File: config.mk
export PLATFORM = ihp-sg13g2
export DESIGN_NAME = task_ctrl_param
export DESIGN_NICKNAME = d
export VERILOG_FILES = /design/src/rtl/task_ctrl_param.sv
export SDC_FILE = /design/constraint.sdc
export NUM_CORES = 1
export LEC_CHECK = 0
export BUFFER_PORTS_ARGS = -buffer_cell sg13g2_buf_2
export CAP_MARGIN = 20
export CORE_AREA = 18 18 81 84
export DETAILED_ROUTE_END_ITERATION = 10
export DIE_AREA = 0 0 99 102
export PLACE_DENSITY_LB_ADDON = 0.3
export SYNTH_ARGS = -nofsm -noshare
export SYNTH_HDL_FRONTEND = slang
export SYNTH_SLANG_ARGS = --single-unit
File: constraint.sdc
create_clock -name CLK -period 2.7 [get_ports CLK]
set_clock_uncertainty 0.1 [all_clocks]
set_input_delay 0.81 -clock CLK [delete_from_list [all_inputs] [get_ports CLK]]
set_output_delay 0.81 -clock CLK [all_outputs]
set_load 0.05 [all_outputs]
File: src/rtl/task_ctrl_param.sv
// Per-task scheduler slot: decodes the shared op bus, holds state/priority/hit budget, emits sort key.
// Optional priority aging is enabled by defining TASK_AGING_EN.
module task_ctrl_param #(
  parameter int unsigned TASK_ID   = 5,
  parameter int unsigned ID_W      = 4,
  parameter int unsigned PRIO_W    = 4,
  parameter int unsigned HIT_W     = 8,
  parameter int unsigned HIT_INIT  = 'h80,
  parameter int unsigned AGE_LIMIT = 10000
) (
  input  logic                   CLK,
  input  logic                   RST_N,
  input  logic [15:0]            in_op,
  input  logic                   in_op_valid,
  output logic                   op_ack,
  output logic [ID_W+PRIO_W-1:0] out_sorter,
  output logic                   out_valid,
  output logic [1:0]             task_state,
  output logic [HIT_W-1:0]       exe_hit
);

  if (ID_W > 4 || PRIO_W < 4 || HIT_W < 4 || AGE_LIMIT < 2) begin : g_bad_params
    $error("task_ctrl_param: unsupported parameter combination");
  end

  typedef enum logic [1:0] {
    StReady = 2'b00,
    StSusp  = 2'b01,
    StWait  = 2'b10,
    StTerm  = 2'b11
  } state_e;

  state_e            state_q;
  logic [PRIO_W-1:0] prio_q;
  logic [HIT_W-1:0]  hit_q;

  logic       addressed;
  logic       eligible;
  logic       exec_ok;
  logic [3:0] opcode;
  logic [3:0] operand;

  // Reserved bits of the op word carry no meaning for this slot.
  logic unused_rsvd;
  assign unused_rsvd = ^in_op[15:12];

  always_comb begin
    opcode    = in_op[7:4];
    operand   = in_op[3:0];
    addressed = in_op_valid && (in_op[11:8] == 4'(TASK_ID));
    eligible  = (state_q == StReady) && (hit_q != '0);
    exec_ok   = addressed && eligible && ((opcode == 4'b0111) || (opcode == 4'b1111));
  end

`ifdef TASK_AGING_EN
  localparam int unsigned AGE_W = $clog2(AGE_LIMIT);
  logic [AGE_W-1:0] age_q;
`endif

  always_ff @(posedge CLK) begin
    if (!RST_N) begin
      state_q    <= StReady;
      prio_q     <= '0;
      hit_q      <= HIT_W'(HIT_INIT);
      op_ack     <= 1'b0;
      out_valid  <= 1'b0;
      out_sorter <= '0;
`ifdef TASK_AGING_EN
      age_q      <= '0;
`endif
    end else begin
      op_ack     <= addressed;
      // Key follows the registered state, so it trails an accepted op by one cycle.
      out_valid  <= eligible;
      out_sorter <= eligible ? {ID_W'(TASK_ID), prio_q} : '0;

`ifdef TASK_AGING_EN
      // Placed before op decode so a same-cycle priority write overrides the increment.
      if (!eligible || exec_ok) begin
        age_q <= '0;
      end else if (age_q == AGE_W'(AGE_LIMIT - 1)) begin
        age_q <= '0;
        if (prio_q != '1) prio_q <= prio_q + PRIO_W'(1);
      end else begin
        age_q <= age_q + AGE_W'(1);
      end
`endif

      if (addressed && (state_q != StTerm)) begin
        case (opcode)
          4'b0001:          state_q <= StReady;
          4'b0010:          state_q <= StSusp;
          4'b0011:          state_q <= StWait;
          4'b0100, 4'b1100: state_q <= StTerm;
          4'b0101:          prio_q  <= PRIO_W'(operand);
          4'b0110:          hit_q   <= HIT_W'(operand);
          4'b0111, 4'b1111: begin
            if (exec_ok) begin
              hit_q <= hit_q - HIT_W'(1);
              if ((opcode == 4'b1111) && (hit_q == HIT_W'(1))) state_q <= StWait;
            end
          end
          default: ;
        endcase
      end
    end
  end

  assign task_state = state_q;
  assign exe_hit    = hit_q;

endmodule

==> results_dict.tcl, run 1 <==
set metrics [dict create \
    status "finished clean" \
    crit_chain "buf_2 > buf_1 > nand3_1 > nand2_1 > a21o_1 > buf_1 > o21ai_1 > a21oi_1" \
    end_kind "flip-flop" \
    cts.sinks 20 \
    tritoncts "built" \
    yosysWarnings 1 \
    finalCritPeriodShare_pct 70.7 \
    yosysTopAreaCell "dfrbpq_1" \
    post_cts_resized 0 \
    finalSetupViolCount 0 \
    ys_ff_latch 20 \
    critPathLaunchType "primary input" \
    clk_latency_ns 0.19 \
    critPathRequiredTime_ns 2.67 \
    rr_startpoint "exe_hit[0]" \
    grt_use_total_pct 5.97 \
    tns_ns 0 \
    drive_above_1_share_pct 22.3 \
    critPathTopFamily "compound AO/OA/AOI/OAI gates" \
    cts_hold_buf 0 \
    drt_pass1_iterations 4 \
    synthSimpleGateAreaFrac_pct 23.7 \
    timing.hold.ws_ns 0.178 \
    initial_core_util_pct 51.9 \
    synth-compound-area-share_pct 15.1 \
    synthDistinctLibCells 28 \
    min_period_ns 1.91 \
    crit_fanout 8 \
    syn-mean-instance-area_um2 15.6 \
    place.port_buffers 32 \
    drtIter0Drc 92 \
    path_buf_inv 3 \
    placed_area_um2 2450 \
    powerDensity_nw_per_um2 218 \
    die_height_um 102 \
    final_util_pct 62.2 \
    via_count 1015 \
    slowest_delay_ns 0.21 \
    wl_per_cell_um 21.8 \
    max_cap_violations 0 \
    tap_cells 0 \
    rsz0062_at_grt "false" \
    gp_congestion 0.495 \
    worst_pin_slew_ns 0.307 \
    overflow 0 \
    synthTopCellsByArea "dfrbpq_1, o21ai_1, mux2_1" \
    synth_top_area_share_pct 47.1 \
    p_leak_uw 0.106 \
    htreeDepth 2 \
    cp_common_cell "buf_1" \
    synthTopCellsByCount "dfrbpq_1, o21ai_1, a21oi_1" \
    numCtsBuffers 5 \
    dp.cells 179 \
    hold_path_startpoint "prio_q[2]" \
    die_x_um 99 \
    dieArea_um2 10100 \
    cts-root-buf "buf_2" \
    syn_area_um2 2080 \
    slowest_stage "a21o_1" \
    cp.arrival_ns 1.88 \
    startpoint "in_op[6]" \
    multi_input_area_um2 949 \
    antenna_found_initial 0 \
    grt_pass1_vias 1040 \
    seq_area_frac_synth_pct 47.1 \
    viasPerCell 5.52 \
    area_delta_synth_final_pct 19.9 \
    synth_comb_area_leader "simple AND/OR/NAND/NOR gates" \
    peakVddDrop_uv 1210 \
    wirelength_metal2_um 2330 \
    final_cells 184 \
    grt_pass1_wl_um 6420 \
    drt_wl_total_um 4010 \
    post-synth-top-count-cell "dfrbpq_1" \
    min_path_type "reg2reg" \
    fillCellCount 215 \
    cts_setup_buffers 0 \
    ant_nets 0 \
    route.detailed.drc 0 \
    hold_viol 0 \
    slew_headroom_pct 87.8 \
    maxSlewViolCount 0 \
    drv_fanout 0 \
    worstSetupPathType "in2reg" \
    timing.fmax_ghz 0.524 \
    dr_wl_metal4_um 132 \
    clk_path_buf_depth 2 \
    rows 17 \
    grt_max_degree 9 \
    clk_transition_reported_paths_ns 0.06 \
    muxShareOfSynthArea_pct 6.11 \
    nets 205 \
    core_area_um2 4010 \
    ys.flop_type "dfrbpq_1" \
    ff_latch_area_um2 980 \
    fin_area_um2 2490 \
    synthXorXnorAreaFrac_pct 0.698 \
    dp.final_hpwl_um 3230 \
    top_level_ports 39 \
    syn-instance-count 133 \
    wl_metal3_um 1540 \
    diodes 0 \
]
## state kept, by name (all words and copies together), names as in the netlist
name / count
prio_q: 4
exe_hit: 8
op_ack: 1
task_state: 2
out_sorter: 5
## placed cells by master (no fill, tap or decap)
cell,n
a21o_1,1
nor2_1,10
a21oi_2,2
or3_1,1
tiehi,20
nor3_1,2
or2_1,2
nand3b_1,1
o21ai_1,17
nand2_1,9
nor4_1,2
inv_1,6
or3_2,1
and3_1,1
xnor2_1,1
nand4_1,5
buf_1,5
dfrbpq_1,20
tielo,2
mux2_1,7
buf_2,37
a21oi_1,13
or4_1,2
nand3_1,5
or4_2,1
nor2b_1,3
and2_1,8
## stage by stage
step / total power [uW] / worst slack [ns]
floorplan: 436 / 0.898
global placement: 448 / 0.659
detailed placement: 450 / 0.617
CTS: 546 / 0.832
global route: 563 / 0.731
finish: 543 / 0.792
## path summary, 6_finish.rpt
check / cells past startpoint / to / slack, ns
hold / removal: 1 / out_sorter[2] / 0.18
setup reg to reg: 6 / exe_hit[3] / 1.10
hold reg to reg: 1 / out_sorter[2] / 0.18
setup / recovery: 8 / exe_hit[3] / 0.79
## kinds of logic (layout without fill, tap and decap cells)
family | Yosys count | after routing
and+or+nand+nor | 53 | 53
AOI/OAI and AO/OA | 33 | 33
DFF | 20 | 20
buffers and inverters | 17 | 48
muxes | 7 | 7
other | 2 | 22
xor gates and xnor gates | 1 | 1
## area by class of cell
type,count,share of cell area (%)
Clock buffer,5,1.82
Inverter,6,1.31
Multi-Input combinational cell,94,38.1
Sequential cell,20,39.3
Tie cell,22,6.40
Timing Repair Buffer,37,13.1
## layer usage
layer | global-route usage, % | vias to the layer above | share of wire, %
Metal1 | - | 556 | -
Metal5 | 0 | - | 0.22
Metal2 | 17.0 | 432 | 58
Metal4 | 0.0470 | 3 | 3.3
Metal3 | 7.80 | 24 | 38
## power by group
part / total (uW) / internal [uW] / switching [uW]
clock network: 98.4 / 36.9 / 61.5
registers: 398 / 397 / 0.730
logic: 46.4 / 14.7 / 31.7
(Power assumes the default switching activity.)
==> run 2: changes to the inputs <==
ABC_AREA = 1   (was unset)
CORE_AREA = unset   (was 18 18 81 84)
CORE_UTILIZATION = 47   (was unset)
DIE_AREA = unset   (was 0 0 99 102)
clock period = 1.7 ns   (was 2.7 ns; I/O delays follow)
==> run 2 against run 1 <==
Count of clock-buffer cells in the layout unchanged. Utilization decreased by 2.3 points. Via count grew 5.1%. Highest routed layer is now Metal4. First-iteration DRC count fell by 35%. Critical path type unchanged. Worst setup slack worse by 0.50 ns. Critical path depth rose by 1. Largest cell class is now multi-input gates. Cell count rose by 15%. Die area increased by 5.0%. Register-to-register slack got worse by 0.69 ns.
==> results_dict.tcl, run 2 <==
set metrics [dict create \
    status "finished clean" \
    antenna_found_initial 0 \
    syn-mean-instance-area_um2 13.8 \
    timing.hold.ws_ns 0.183 \
    synthSimpleGateAreaFrac_pct 35.5 \
    crit_chain "buf_2 > nand2_2 > nor2_2 > nor2b_2 > nor2b_2 > buf_1 > nand3_1 > nand2_1 > nor2_2" \
    seq_power_share_pct 72.8 \
    drv_fanout 0 \
    synthTopCellsByArea "dfrbpq_1, nand2_1, nand3_1" \
    wl_per_cell_um 18.2 \
    path_buf_inv 2 \
    switchingPower_uw 152 \
    tap_cells 0 \
    finalCritPeriodShare_pct 82.7 \
    total_power_uw 871 \
    top_level_ports 39 \
    core_area_um2 4350 \
    power.share.switching_pct 17.5 \
    p_leak_uw 0.120 \
    nets 232 \
    synth-compound-area-share_pct 8.78 \
    diodes 0 \
    cts_setup_buffers 0 \
    via_count 1067 \
    synth_top_area_share_pct 45.2 \
    synth_comb_area_leader "simple AND/OR/NAND/NOR gates" \
    worst_pin_slew_ns 0.211 \
    r2r_cells 10 \
    die_height_um 103 \
    rsz0062_at_grt "false" \
    end_kind "flip-flop" \
    slowest_delay_ns 0.17 \
    ys.flop_type "dfrbpq_1" \
    cts.sinks 20 \
    dieArea_um2 10600 \
    ant_nets 0 \
    intPower_uw 718 \
    maxSlewViolCount 0 \
    timing.fmax_ghz 0.711 \
    cp.arrival_ns 1.38 \
    initial_core_util_pct 49.9 \
    finalSetupViolCount 0 \
    post-synth-top-count-cell "nand2_1" \
    synthTopCellsByCount "nand2_1, dfrbpq_1, nor2_1" \
    clk_latency_ns 0.19 \
    cts_hold_buf 0 \
    syn_area_um2 2170 \
    post_cts_resized 0 \
    rows 17 \
    clk_transition_reported_paths_ns 0.06 \
    p_comb_share_pct 9.3 \
    drtIter0Drc 60 \
    layout_common_cells "buf_2, nand2_1, dfrbpq_1, tiehi, nor2_1" \
    critPathRequiredTime_ns 1.68 \
    route.detailed.drc 0 \
    peakVddDrop_uv 1590 \
    drive_above_1_share_pct 26.1 \
    tritoncts "built" \
    min_path_type "reg2reg" \
    powerDensity_nw_per_um2 334 \
    slew_headroom_pct 91.6 \
    yosysWarnings 1 \
    grt_pass1_vias 1081 \
    htreeDepth 2 \
    grt_pass1_wl_um 6410 \
    p_clk_share_pct 17.9 \
    crit_cells 9 \
    critPathTopFamily "simple AND/OR/NAND/NOR gates" \
    grt_max_degree 9 \
    max_cap_violations 0 \
    cts-root-buf "buf_2" \
    hold_viol 0 \
    numCtsBuffers 5 \
    largest_reg_flops 8 \
    clk_path_buf_depth 2 \
    min_period_ns 1.41 \
    slowest_stage "nor2_2" \
    viasPerCell 5.06 \
    final_common_cell "buf_2" \
    seq_area_frac_synth_pct 45.2 \
    critPathLaunchType "primary input" \
    drt_wl_total_um 3830 \
    area_delta_synth_final_pct 20.1 \
    syn-instance-count 157 \
    dp.final_hpwl_um 3180 \
    overflow 0 \
    grt_use_total_pct 5.50 \
    muxShareOfSynthArea_pct 0 \
    worstSetupPathType "in2reg" \
    synthXorXnorAreaFrac_pct 2.68 \
    whs_path_depth 2 \
    gp_congestion 0.480 \
    drt_pass1_iterations 4 \
    ys_ff_latch 20 \
    die_x_um 103 \
    place.port_buffers 32 \
    crit_fanout 8 \
    yosysTopAreaCell "dfrbpq_1" \
    synthDistinctLibCells 27 \
    tns_ns 0 \
]
run 2: changes by cell type in the layout (fill, tap and decap cells not counted), sizes merged, moves of 3 or more:
| cell | change |
|---|---|
| and2 | -8 |
| nor2b | +7 |
| nand3 | +9 |
| nand4 | -5 |
| inv | +10 |
| nor2 | +16 |
| or4 | -3 |
| a21oi | -4 |
| nand2 | +23 |
| o21ai | -9 |
| mux2 | -7 |
run 2: layout make-up:
cell class	instances	area, um^2
tie	22	160
fill	245	1740
clock buffer	5	45.4
timing repair buffer	35	312
sequential	20	980
multi-input combinational	113	1020
inverter	16	90.7
run 2: per-layer routing:
metal / track usage [%] / part of all wire (%) / routed length, um
Metal2: 15.3 / 57 / 2180
Metal4: 0 / 2.7 / 105
Metal5: 0 / 0 / 0
Metal3: 7.74 / 40 / 1550
run 2: through the flow:
step / setup WS, ns / instance area, um^2 / util (%) / cells
after detailed placement: 0.0951 / 2560 / 58.9 / 206
after global placement: 0.130 / 2560 / 58.9 / 206
after global routing: 0.205 / 2610 / 59.9 / 211
final: 0.294 / 2610 / 59.9 / 211
after floorplan: 0.361 / 2320 / - / 177
after CTS: 0.311 / 2610 / 59.9 / 211
run 2: worst reg2reg max path: cells and delay by family, from the launching register on:
family | cells | stage delay [ns]
flops | 1 | 0.24
buf+inv | 1 | 0.12
simple gates | 9 | 0.71
run 2: power groups by stage:
stage          clock (uW)  sequential (uW)  combinational, uW
4_1_cts               164              633               80.4
5_1_grt               184              632               89.7
3_3_place_gp            0              645               78.2
2_1_floorplan           0              650               51.0
3_5_place_dp            0              645               80.0
6_report              155              634               81.3
run 2: final timing paths:
kind | start | to | slack (ns)
worst min register to register | prio_q[1] | out_sorter[1] | 0.18
worst max-delay path | in_op[5] | exe_hit[5] | 0.29
worst max register to register | exe_hit[0] | exe_hit[5] | 0.41
worst min-delay path | prio_q[1] | out_sorter[1] | 0.18
run 2: cell families (layout without fill, tap and decap cells):
group           Yosys count  count (layout)
other cells               2              22
flops                    20              20
simple gates             89              89
buf+inv                  22              56
compound gates           20              20
xor+xnor                  4               4
